`src/rtl/uart_rx_byte.sv`:
```
// uart_rx_byte: 8N1 UART receiver for one byte per frame.
// The incoming line is synchronized with two flops. Each bit is sampled at
// its middle, timed by a counter of CLKS_PER_BIT clock cycles. A good frame
// updates rx_out and pulses data_valid. A frame whose stop bit is low pulses
// frame_err once, and the receiver then waits for the line to return high.
module uart_rx_byte #(
    parameter int CLKS_PER_BIT = 868
) (
    input  logic       CLK,
    input  logic       RST_N,
    input  logic       rx_in,
    output logic [7:0] rx_out,
    output logic       data_valid,
    output logic       frame_err,
    output logic       busy
);

    localparam int CW = $clog2(CLKS_PER_BIT);

    // Counter value at the end of one full bit period.
    localparam logic [CW-1:0] LAST_CNT = CW'(CLKS_PER_BIT - 1);
    // Counter value at the middle of the start bit.
    localparam logic [CW-1:0] HALF_CNT = CW'((CLKS_PER_BIT - 1) / 2);

    typedef enum logic [2:0] {
        ST_IDLE,
        ST_START,
        ST_DATA,
        ST_STOP,
        ST_WAIT_HIGH
    } state_t;

    logic          r_sync1;
    logic          r_sync2;
    logic          w_rx_s;

    state_t        r_state;
    logic [CW-1:0] r_cnt;
    logic [2:0]    r_bit_idx;
    logic [7:0]    r_shift;
    logic [7:0]    r_rx_out;
    logic          r_data_valid;
    logic          r_frame_err;
    logic          r_busy;

    // Two-flop synchronizer. Both flops reset to the idle-high line level,
    // so leaving reset never looks like a start edge.
    always_ff @(posedge CLK or negedge RST_N) begin
        if (!RST_N) begin
            r_sync1 <= 1'b1;
            r_sync2 <= 1'b1;
        end else begin
            // NOTE: use non-blocking assignments in clocked blocks. With blocking
            // assignments, both flops would take rx_in on the same edge and the
            // synchronizer would act as a single flop.
            r_sync1 <= rx_in;
            r_sync2 <= r_sync1;
        end
    end

    assign w_rx_s = r_sync2;

    // Receive FSM. State, counters, data and all outputs are registered here.
    // busy is updated on the same edge as the state, so it always equals (state != IDLE).
    always_ff @(posedge CLK or negedge RST_N) begin
        if (!RST_N) begin
            r_state      <= ST_IDLE;
            r_cnt        <= '0;
            r_bit_idx    <= '0;
            r_shift      <= '0;
            r_rx_out     <= '0;
            r_data_valid <= 1'b0;
            r_frame_err  <= 1'b0;
            r_busy       <= 1'b0;
        end else begin
            // The event pulses are low unless a stop sample raises one of them below.
            r_data_valid <= 1'b0;
            r_frame_err  <= 1'b0;

            unique case (r_state)
                ST_IDLE: begin
                    if (!w_rx_s) begin
                        r_cnt   <= '0;
                        r_state <= ST_START;
                        r_busy  <= 1'b1;
                    end
                end

                ST_START: begin
                    if (r_cnt == HALF_CNT) begin
                        if (!w_rx_s) begin
                            r_cnt     <= '0;
                            r_bit_idx <= '0;
                            r_state   <= ST_DATA;
                        end else begin
                            // The line went back high before mid-bit, so this was a glitch.
                            r_state <= ST_IDLE;
                            r_busy  <= 1'b0;
                        end
                    end else begin
                        r_cnt <= r_cnt + CW'(1);
                    end
                end

                ST_DATA: begin
                    if (r_cnt == LAST_CNT) begin
                        r_cnt   <= '0;
                        // The line sends the LSB first, so each new bit enters at bit 7.
                        r_shift <= {w_rx_s, r_shift[7:1]};
                        if (r_bit_idx == 3'd7) begin
                            r_state <= ST_STOP;
                        end else begin
                            r_bit_idx <= r_bit_idx + 3'd1;
                        end
                    end else begin
                        r_cnt <= r_cnt + CW'(1);
                    end
                end

                ST_STOP: begin
                    if (r_cnt == LAST_CNT) begin
                        r_cnt <= '0;
                        if (w_rx_s) begin
                            r_rx_out     <= r_shift;
                            r_data_valid <= 1'b1;
                            r_state      <= ST_IDLE;
                            r_busy       <= 1'b0;
                        end else begin
                            r_frame_err <= 1'b1;
                            r_state     <= ST_WAIT_HIGH;
                        end
                    end else begin
                        r_cnt <= r_cnt + CW'(1);
                    end
                end

                ST_WAIT_HIGH: begin
                    // A break holds the line low. Stay here so the break reports
                    // only one framing error.
                    if (w_rx_s) begin
                        r_state <= ST_IDLE;
                        r_busy  <= 1'b0;
                    end
                end

                default: begin
                    r_state <= ST_IDLE;
                    r_busy  <= 1'b0;
                end
            endcase
        end
    end

    assign rx_out     = r_rx_out;
    assign data_valid = r_data_valid;
    assign frame_err  = r_frame_err;
    assign busy       = r_busy;

endmodule

```
`config.mk`:
```
export PLATFORM = ihp-sg13g2
export DESIGN_NAME = uart_rx_byte
export DESIGN_NICKNAME = d
export VERILOG_FILES = /design/src/rtl/uart_rx_byte.sv
export SDC_FILE = /design/constraint.sdc
export NUM_CORES = 1
export LEC_CHECK = 0
export CAP_MARGIN = 40
export CORE_ASPECT_RATIO = 1.2
export CORE_MARGIN = 24
export CORE_UTILIZATION = 45
export CTS_CLUSTER_DIAMETER = 120
export DETAILED_ROUTE_END_ITERATION = 10
export DONT_BUFFER_PORTS = 1
export HOLD_SLACK_MARGIN = 0.1
export PLACE_DENSITY = 0.73
export SLEW_MARGIN = 40
export SYNTH_ARGS = -nofsm -noshare
export SYNTH_HDL_FRONTEND = slang
export SYNTH_SLANG_ARGS = --single-unit
```
`constraint.sdc`:
```
create_clock -name CLK -period 2.2 [get_ports CLK]
set_clock_uncertainty 0.1 [all_clocks]
set_input_delay 0.55 -clock CLK [delete_from_list [all_inputs] [get_ports CLK]]
set_output_delay 0.55 -clock CLK [all_outputs]
set_load 0.01 [all_outputs]
```
==> metrics.txt, run 1 <==
outcome=finished clean; # H-tree levels=3; Core Area=0.00723 mm^2; Syn Nets=191; Post-CTS Resized=0; FP Rows=24; Worst Path Buf+Inv=0; Tcrit/Tclk final=75.4%; Routed Antenna Nets=0; vias in the first global route=1365; CP endpoint kind=register; Remaining DRCs=0; CP top delay family=simple AND/OR/NAND/NOR gates; crit path launch type=register; Tot GR Track Use=4.20%; crit-path max FO=8; clock latency on the worst-skew pair=0.22 ns; Place WS=0.556 ns; vias per cell=7.09; gr ovfl total=0; Comb power frac=6.8%; Setup WS post-layout=0.540 ns; First-pass DRT Iterations=4; Post-DP Area=0.00339 mm^2; die area=0.0184 mm^2; Slew headroom=81.9%; PD cells=395 mW/mm^2; Clock Pin Slew Worst Setup and Hold Paths=0.04 ns; Via Count=1411; RePlAce Congestion=0.459; register bit count reported by yosys=37; Int Pwr=1.17 mW; max-fanout violation count=0; Setup CP Type=reg2reg; RSZ-0062 raised after global routing=no; post-synth cell types=29; slowest library cell on the worst path=nand3_1; CTS tree=built; Clock Tree Buf Depth=2; Avg Cell Area, Syn=18.3 um^2; Clock power frac=21.4%; leakage power=247 nW; Ys Warns=1; cell area after synthesis=0.00344 mm^2; Worst EP arrival=1.66 ns; measured slew at the worst slew-check pin=0.454 ns; Detailed Place HPWL=3670 um; setup bufs post-CTS=0; Die Y=144 um; fin cells=199; Routed wire per std cell=26.2 um; max incr delay on CP=0.46 ns; sequential area share after synthesis=52.7%; PortBufs=0; placed cells=186; final number of setup-violating endpoints=0; largest net degree at the start of global routing=38; NumNets Final=201; # diodes=0; CTS root buf=buf_4; layout cell share with drive strength beyond 1=7.54%; first-pass GRT wire length=8360 um; Worst EP required=2.20 ns; initial antenna violation count=0; Inserted Clock Buffers=9; Fin. Hold Viols=0; # Taps=0; synthesized instance count=188; Reg power frac=71.7%; I/O pin count=14; Max Slew Vio Count=0; Sw Pwr=0.235 mW; Initial Utilization=47.6%; number of max-cap violations=0; VDD IR max=1.96 mV; Fmax=0.603 GHz; clock sink count=37; final WL=5210 um; DR iter-0 viols=72; fin area=0.00356 mm^2; CP Cell Sequence=nand2_1, nor3_1, nand3_1, mux2_1; crit path time final=1.66 ns; final setup TNS=0 ns; switching part of the total=16.7%; HP Class=reg2reg; Reg2Reg Setup Slack=0.54 ns; Area growth syn-to-layout=3.37%; die width=128 um
## worst min-delay path: cells and delay by family, from the launching register on
family	cells	cell delay [ns]
compound gates	1	0.04
flops	1	0.19
simple gates	1	0.04
## timing repair
action	4_1_cts	5_1_grt
hold buffers	1	0
endpoints found under the setup margin	0	0
hold endpoints to repair	1	0
## routing by layer
| metal | wire, um | global-route usage (%) | vias up | part of all wire (%) |
|---|---|---|---|---|
| Metal5 | 0 | 0 | - | 0 |
| Metal4 | 244 | 0.155 | 0 | 4.7 |
| Metal3 | 2390 | 6.39 | 46 | 46 |
| Metal2 | 2580 | 10.8 | 637 | 49 |
| Metal1 | - | - | 728 | - |
## synthesized netlist by cell type (all sizes together)
cell,number,area (um^2)
nand2b,3,27.2
dfrbpq,37,1810
and3,6,76.2
buf,9,98.0
nor2,9,68.9
a21oi,10,90.7
nand2,13,94.3
a22oi,5,54.2
nand3,9,81.6
mux2,19,347
nor4,5,76.2
a21o,8,102
nor2b,6,54.4
or4,2,29.0
inv,10,54.4
o21ai,11,99.8
and4,3,47.2
and2,5,45.4
nor3,7,63.5
nand4,7,76.2
or2,2,18.1
nand3b,2,25.4
## sequential cells by signal, summed over array words and instances (netlist names)
| register | count |
|---|---|
| r_cnt | 10 |
| r_sync2 | 1 |
| r_bit_idx | 3 |
| r_sync1 | 1 |
| data_valid | 1 |
| r_state | 3 |
| r_shift | 8 |
| frame_err | 1 |
| rx_out | 8 |
| busy | 1 |
## layout by cell type, fill, tap and decap left out
master | synthesis | final
and4_2 | 2 | 2
nor2b_1 | 6 | 6
nor2_2 | 1 | 1
inv_1 | 10 | 13
nand3_1 | 9 | 9
or2_1 | 2 | 2
mux2_1 | 18 | 18
buf_1 | 5 | 7
nor3_1 | 7 | 7
buf_4 | 2 | 9
dfrbpq_1 | 37 | 37
dlygate4sd3_1 | 0 | 1
and3_1 | 6 | 6
mux2_2 | 1 | 1
nand2b_1 | 3 | 3
and4_1 | 1 | 1
o21ai_1 | 11 | 11
or4_1 | 2 | 2
and2_1 | 5 | 5
a21o_1 | 8 | 8
a21oi_1 | 10 | 10
nand3b_1 | 2 | 2
nor2_1 | 8 | 8
a22oi_1 | 5 | 5
nor4_2 | 2 | 2
nand2_1 | 13 | 13
nand4_1 | 7 | 7
nor4_1 | 3 | 3
## through the flow
| stage | power [mW] | hold WS, ns | util [%] |
|---|---|---|---|
| floorplan | 1.10 | 0.0836 | - |
| global placement | 1.11 | 0.0841 | 47.0 |
| detailed placement | 1.11 | 0.0842 | 47.0 |
| CTS | 1.41 | 0.212 | 49.2 |
| global route | 1.46 | 0.234 | 49.2 |
| finish | 1.40 | 0.208 | 49.2 |
## layout make-up
cell class / instances / area, um^2
Clock buffer: 9 / 131
Clock inverter: 3 / 16.3
Fill cell: 404 / 3670
Inverter: 10 / 54.4
Multi-Input combinational cell: 132 / 1480
Sequential cell: 37 / 1810
Timing Repair Buffer: 8 / 67.1
## cells by family after synthesis
kind of cell | synth area share (%)
AO/OA/AOI/OAI | 10.1
AND/OR/NAND/NOR | 22.8
multiplexers | 10.1
buffers and inverters | 4.43
flip-flops | 52.7
## power groups by stage
stage / Combinational [mW] / Sequential [mW] / Clock, mW
finish: 0.0959 / 1.01 / 0.301
global route: 0.107 / 1.01 / 0.341
CTS: 0.0946 / 1.01 / 0.311
detailed placement: 0.0916 / 1.02 / 0
global placement: 0.0914 / 1.02 / 0
floorplan: 0.0970 / 1.01 / 0
## final timing paths
check	from	to	depth (start not counted)
max in group asynchronous	RST_N	rx_out[3]	0
min in group asynchronous	RST_N	r_cnt[4]	0
worst min-delay path	r_shift[7]	r_shift[7]	2
worst min register to register	r_shift[7]	r_shift[7]	2
worst max-delay path	r_cnt[5]	rx_out[5]	4
worst max register to register	r_cnt[5]	rx_out[5]	4
No activity file was read; power rests on OpenSTA's default activity.
==> inputs of run 2 (changes only) <==
--- a/config.mk
+++ b/config.mk
@@ -5,6 +5,7 @@
 export SDC_FILE = /design/constraint.sdc
 export NUM_CORES = 1
 export LEC_CHECK = 0
+export ABC_AREA = 1
 export CAP_MARGIN = 40
 export CORE_ASPECT_RATIO = 1.2
 export CORE_MARGIN = 24
==> constraint.sdc (replaced) <==
create_clock -name CLK -period 1.55 [get_ports CLK]
set_clock_uncertainty 0.1 [all_clocks]
set_input_delay 0.3875 -clock CLK [delete_from_list [all_inputs] [get_ports CLK]]
set_output_delay 0.3875 -clock CLK [all_outputs]
set_load 0.01 [all_outputs]
==> run 2 against run 1 <==
Total power grew 75%. Die area grew 0.27%. Fmax grew 22%. Critical path type unchanged. Cell count grew 26%. Largest cell class unchanged. Sequential power grew 50%. Utilization grew 0.60 points. Non-clock buffer count grew 1. Register-to-register slack lost 0.35 ns.
==> metrics.txt, run 2 <==
Int Pwr=1.84 mW (was 1.17 mW); fin area=0.00360 mm^2 (was 0.00356 mm^2); Syn Nets=237 (was 191); Metal3 wire len=2170 um (was 2390 um); Synth area leader=dfrbpq_1 (unchanged); Initial Utilization=47.8% (was 47.6%); final setup TNS=0 ns (unchanged); most frequent cells in the layout=55 x nand2_1, 37 x dfrbpq_1, 31 x inv_1, 31 x o21ai_1, 21 x nor2_1 (was 37 x dfrbpq_1, 18 x mux2_1, 13 x inv_1, 13 x nand2_1, 11 x o21ai_1); Setup CP Type=reg2reg (unchanged); Fmax=0.734 GHz (was 0.603 GHz); Worst Path Buf+Inv=2 (was 0); clock sink count=37 (unchanged); FP Rows=24 (unchanged); Place WS=0.187 ns (was 0.556 ns); VDD IR max=9.51 mV (was 1.96 mV); Sw Pwr=0.607 mW (was 0.235 mW); commonest cells in the netlist=55 x nand2_1, 37 x dfrbpq_1, 31 x o21ai_1, 28 x inv_1, 21 x nor2_1 (was 37 x dfrbpq_1, 18 x mux2_1, 13 x nand2_1, 11 x o21ai_1); Clock Tree Buf Depth=2 (unchanged); final number of setup-violating endpoints=0 (unchanged); CP endpoint kind=register (unchanged); Inserted Clock Buffers=9 (unchanged); CP top delay family=simple AND/OR/NAND/NOR gates (unchanged); WL Metal2=3130 um (was 2580 um); vias per cell=6.08 (was 7.09); max reg flops=10 (unchanged); HP Class=reg2reg (unchanged); largest net degree at the start of global routing=38 (unchanged); Comb power frac=20.6% (was 6.8%); Setup WS post-layout=0.187 ns (was 0.540 ns); gr ovfl total=0 (unchanged); fin cells=251 (was 199); Post-CTS Resized=0 (unchanged); PD cells=681 mW/mm^2 (was 395 mW/mm^2); Detailed Place HPWL=4060 um (was 3670 um); measured slew at the worst slew-check pin=0.316 ns (was 0.454 ns); final WL=5460 um (was 5210 um); Fin. Hold Viols=0 (unchanged); NumNets Final=253 (was 201); die area=0.0184 mm^2 (about the same); Post-DP Area=0.00344 mm^2 (was 0.00339 mm^2); RePlAce Congestion=0.491 (was 0.459); Worst EP required=1.55 ns (was 2.20 ns); setup bufs post-CTS=0 (unchanged); Ys Warns=1 (unchanged); crit path launch type=register (unchanged); leakage power=239 nW (was 247 nW); Multi-input gate area=0.00139 mm^2 (was 0.00148 mm^2); clock latency on the worst-skew pair=0.22 ns (about the same); top cell type's share of synthesized area=52.4% (was 52.7%); post-synth cell types=23 (was 29); initial antenna violation count=0 (unchanged); Via Count=1526 (was 1411); Area growth syn-to-layout=4.20% (was 3.37%); DR iter-0 viols=91 (was 72); Reg power frac=62.1% (was 71.7%); Die Y=144 um (about the same); Largest Register=r_cnt (unchanged); number of max-cap violations=0 (unchanged); Routed wire per std cell=21.8 um (was 26.2 um); CTS tree=built (unchanged); sequential cell area=0.00181 mm^2 (unchanged); RSZ-0062 raised after global routing=no (unchanged); synthesized instance count=234 (was 188); vias in the first global route=1471 (was 1365); Avg Cell Area, Syn=14.8 um^2 (was 18.3 um^2); ys flop type=dfrbpq_1 (unchanged); Clock Pin Slew Worst Setup and Hold Paths=0.04 ns (about the same); Tcrit/Tclk final=87.9% (was 75.4%); first-pass GRT wire length=8840 um (was 8360 um); Core Area=0.00723 mm^2 (unchanged); max-fanout violation count=0 (unchanged); outcome=finished clean (unchanged); Routed Antenna Nets=0 (unchanged); CTS root buf=buf_4 (unchanged); Remaining DRCs=0 (unchanged); Clock power frac=17.3% (was 21.4%); die width=128 um (about the same); Slew headroom=87.4% (was 81.9%); crit path time final=1.36 ns (was 1.66 ns); slowest library cell on the worst path=dfrbpq_1 (was nand3_1); crit-path max FO=6 (was 8); max incr delay on CP=0.26 ns (was 0.46 ns); fillers=427 (was 404); # diodes=0 (unchanged); I/O pin count=14 (unchanged); # H-tree levels=3 (unchanged); placed cells=238 (was 186); Metal4 Routed Length=162 um (was 244 um); # Taps=0 (unchanged); First-pass DRT Iterations=4 (unchanged); switching part of the total=24.8% (was 16.7%); top cells by area, synth=dfrbpq_1 52%, nand2_1 12%, o21ai_1 8.1% (was dfrbpq_1 53%, mux2_1 9.5%, a21o_1 3.0%); layout cell share with drive strength beyond 1=8.76% (was 7.54%); CP Cell Sequence=inv_2, nor3_2, nand3_1, buf_1, nand2_1, nand3_1, nor2b_2, nor2_1, nor2_1 (was nand2_1, nor3_1, nand3_1, mux2_1); sequential area share after synthesis=52.4% (was 52.7%); Max Slew Vio Count=0 (unchanged); register bit count reported by yosys=37 (unchanged); PortBufs=0 (unchanged); Tot GR Track Use=4.28% (was 4.20%); cell with the most instances after synthesis=nand2_1 (was dfrbpq_1); Worst EP arrival=1.37 ns (was 1.66 ns); most common cell after layout, fill and taps aside=nand2_1 (was dfrbpq_1); cell area after synthesis=0.00346 mm^2 (was 0.00344 mm^2)
[run 2: cell families after synthesis]
| family | share of synthesized area [%] |
|---|---|
| xor gates and xnor gates | 1.26 |
| and+or+nand+nor | 28.5 |
| muxes | 0.525 |
| DFF | 52.4 |
| buffers and inverters | 7.45 |
| AOI/OAI and AO/OA | 9.87 |
[run 2: power groups by stage]
stage	sequential (mW)	clock [mW]	combinational, mW
after CTS	1.52	0.438	0.504
after detailed placement	1.54	0	0.500
after global routing	1.53	0.472	0.568
after floorplan	1.52	0	0.397
after global placement	1.54	0	0.494
final	1.52	0.424	0.506
[run 2: repair_timing]
item                                    CTS  global route
hold buffers                              0             1
endpoints found under the hold margin     0             1
endpoints found under the setup margin    0             0
[run 2: metal layers]
metal	global-route usage, %	vias up	share of wire, %
Metal4	0	0	3.0
Metal3	6.23	23	40
Metal1	-	809	-
Metal5	0	-	0
Metal2	11.3	694	57
[run 2: through the flow]
step	util [%]	power (mW)	hold WS (ns)
floorplan	-	1.91	0.0836
global placement	47.6	2.03	0.0897
detailed placement	47.6	2.04	0.0895
CTS	49.6	2.47	0.101
global route	49.8	2.57	0.109
finish	49.8	2.45	0.0987
[run 2: layout make-up]
class	instances	area share (%)
Timing Repair Buffer	9	2.07
Clock buffer	9	3.63
Clock inverter	3	0.453
Inverter	32	5.04
Sequential cell	37	50.3
Multi-Input combinational cell	161	38.5
[run 2: final timing paths]
kind / start / end / slack, ns / cells after the start
setup / recovery: r_cnt[5] / r_bit_idx[1] / 0.19 / 9
hold / removal: r_sync1 / r_sync2 / 0.1 / 0
setup reg to reg: r_cnt[5] / r_bit_idx[1] / 0.19 / 9
hold reg to reg: r_sync1 / r_sync2 / 0.1 / 0
max in group asynchronous: RST_N / r_cnt[7] / 1.16 / 0
min in group asynchronous: RST_N / r_shift[5] / 0.17 / 0
==> inputs of run 3 (changes only) <==
--- a/config.mk
+++ b/config.mk
@@ -5,7 +5,6 @@
 export SDC_FILE = /design/constraint.sdc
 export NUM_CORES = 1
 export LEC_CHECK = 0
-export ABC_AREA = 1
 export CAP_MARGIN = 40
 export CORE_ASPECT_RATIO = 1.2
 export CORE_MARGIN = 24
==> run 3 against run 2 <==
Setup slack lost 0.057 ns. Count of clock-buffer cells in the layout is the same. Global-route usage is essentially flat. Flip-flop and latch count is the same. Via count shrank 9.2%. Total power shrank 18%. Combinational power shrank 71%. Register-to-register slack lost 0.06 ns. Fmax shrank 4.0%. Highest routed layer unchanged.
==> metrics.txt, run 3 (synthesized netlist as in run 1, its figures left out) <==
outcome=finished clean (unchanged); final number of setup-violating endpoints=0 (unchanged); First-pass DRT Iterations=4 (unchanged); CTS root buf=buf_4 (unchanged); NumNets Final=211 (was 253); Metal4 Routed Length=82 um (was 162 um); max reg flops=10 (unchanged); clock latency on the worst-skew pair=0.22 ns (about the same); vias per cell=6.63 (was 6.08); clock sink count=37 (unchanged); gr ovfl total=0 (unchanged); first-pass GRT wire length=8810 um (was 8840 um); most common cell after layout, fill and taps aside=dfrbpq_1 (was nand2_1); CP endpoint kind=register (unchanged); total power=2.00 mW (was 2.45 mW); max-fanout violation count=0 (unchanged); Metal3 wire len=2390 um (was 2170 um); crit path time final=1.42 ns (was 1.36 ns); leakage power=239 nW (about the same); Detailed Place HPWL=4090 um (was 4060 um); DR iter-0 viols=108 (was 91); Remaining DRCs=0 (unchanged); Worst EP required=1.55 ns (about the same); # Taps=0 (unchanged); Die Y=144 um (about the same); Largest Register=r_cnt (unchanged); number of max-cap violations=0 (unchanged); fillers=418 (was 427); Initial Utilization=47.6% (was 47.8%); FP Rows=24 (unchanged); Max Slew Vio Count=0 (unchanged); RSZ-0062 raised after global routing=no (unchanged); VDD IR max=3.12 mV (was 9.51 mV); final setup TNS=0 ns (unchanged); most frequent cells in the layout=37 x dfrbpq_1, 18 x mux2_1, 16 x buf_1 (was 55 x nand2_1, 37 x dfrbpq_1, 31 x inv_1, 31 x o21ai_1, 21 x nor2_1); largest net degree at the start of global routing=38 (unchanged); I/O pin count=14 (unchanged); Tot GR Track Use=4.29% (was 4.28%); # H-tree levels=3 (unchanged); die width=128 um (about the same); Routed Antenna Nets=0 (unchanged); Post-CTS Resized=0 (unchanged); crit-path max FO=8 (was 6); vias in the first global route=1375 (was 1471); Fmax=0.704 GHz (was 0.734 GHz); Clock Pin Slew Worst Setup and Hold Paths=0.04 ns (about the same); sequential cell area=0.00181 mm^2 (unchanged); Area growth syn-to-layout=5.75% (was 4.20%); Fin. Hold Viols=0 (unchanged); Slew headroom=85.5% (was 87.4%); PortBufs=0 (unchanged); measured slew at the worst slew-check pin=0.364 ns (was 0.316 ns); # diodes=0 (unchanged); RePlAce Congestion=0.462 (was 0.491); Worst EP arrival=1.42 ns (was 1.37 ns); Setup CP Type=reg2reg (unchanged); HP Class=in2async (was reg2reg); layout cell share with drive strength beyond 1=7.18% (was 8.76%); Via Count=1385 (was 1526); Inserted Clock Buffers=9 (unchanged); initial antenna violation count=0 (unchanged); Tcrit/Tclk final=91.6% (was 87.9%); WL Metal2=3040 um (was 3130 um); die area=0.0184 mm^2 (about the same); CTS tree=built (unchanged); Clock Tree Buf Depth=2 (unchanged); Routed wire per std cell=26.4 um (was 21.8 um); Core Area=0.00723 mm^2 (unchanged); final WL=5520 um (was 5460 um); Multi-input gate area=0.00148 mm^2 (was 0.00139 mm^2); PD cells=550 mW/mm^2 (was 681 mW/mm^2); crit path launch type=register (unchanged)
-- run 3: final cells by class --
type / instances / share of cell area, %
sequential: 37 / 49.8
clock inverter: 3 / 0.449
timing repair buffer: 18 / 4.09
clock buffer: 9 / 3.59
inverter: 10 / 1.50
multi-input combinational: 132 / 40.6
-- run 3: layer usage --
layer	vias up	share of wire, %	global-route usage, %
Metal4	0	1.5	0
Metal2	611	55	11.2
Metal5	-	0	0
Metal1	745	-	-
Metal3	29	43	6.56
-- run 3: power by group --
group | switching [mW] | internal, mW
clock network | 0.210 | 0.218
registers | 0.0443 | 1.38
logic | 0.0810 | 0.0666
total | 0.336 | 1.67
-- run 3: final timing paths --
path | start | to | slack (ns) | depth (start not counted)
max in group asynchronous | RST_N | r_shift[0] | 1.14 | 0
setup / recovery | r_cnt[0] | r_state[1] | 0.13 | 6
min in group CLK | r_shift[7] | r_shift[7] | 0.21 | 2
hold / removal | RST_N | r_cnt[5] | 0.17 | 0
hold reg to reg | r_shift[7] | r_shift[7] | 0.21 | 2
setup reg to reg | r_cnt[0] | r_state[1] | 0.13 | 6
-- run 3: what timing repair did --
action	CTS	global route
endpoints found under the hold margin	1	1
hold buffers	1	1
setup buffers	0	0
-- run 3: critical path: stages (launching register included) --
cell and delay [ns]:
dfrbpq_1 0.25, nand2_1 0.10, nor4_2 0.21, buf_1 0.19, mux2_1 0.14, and3_1 0.14
mux2_1 0.17
-- run 3: through the flow --
stage | worst slack (ns) | cells | instance area [um^2] | utilization [%] | hold slack, ns
floorplan | 0.298 | 188 | 3440 | - | 0.0836
global placement | 0.219 | 195 | 3460 | 47.9 | 0.0852
detailed placement | 0.167 | 195 | 3460 | 47.9 | 0.0842
CTS | 0.151 | 208 | 3620 | 50.1 | 0.106
global route | 0.0400 | 209 | 3640 | 50.4 | 0.160
finish | 0.130 | 209 | 3640 | 50.4 | 0.166
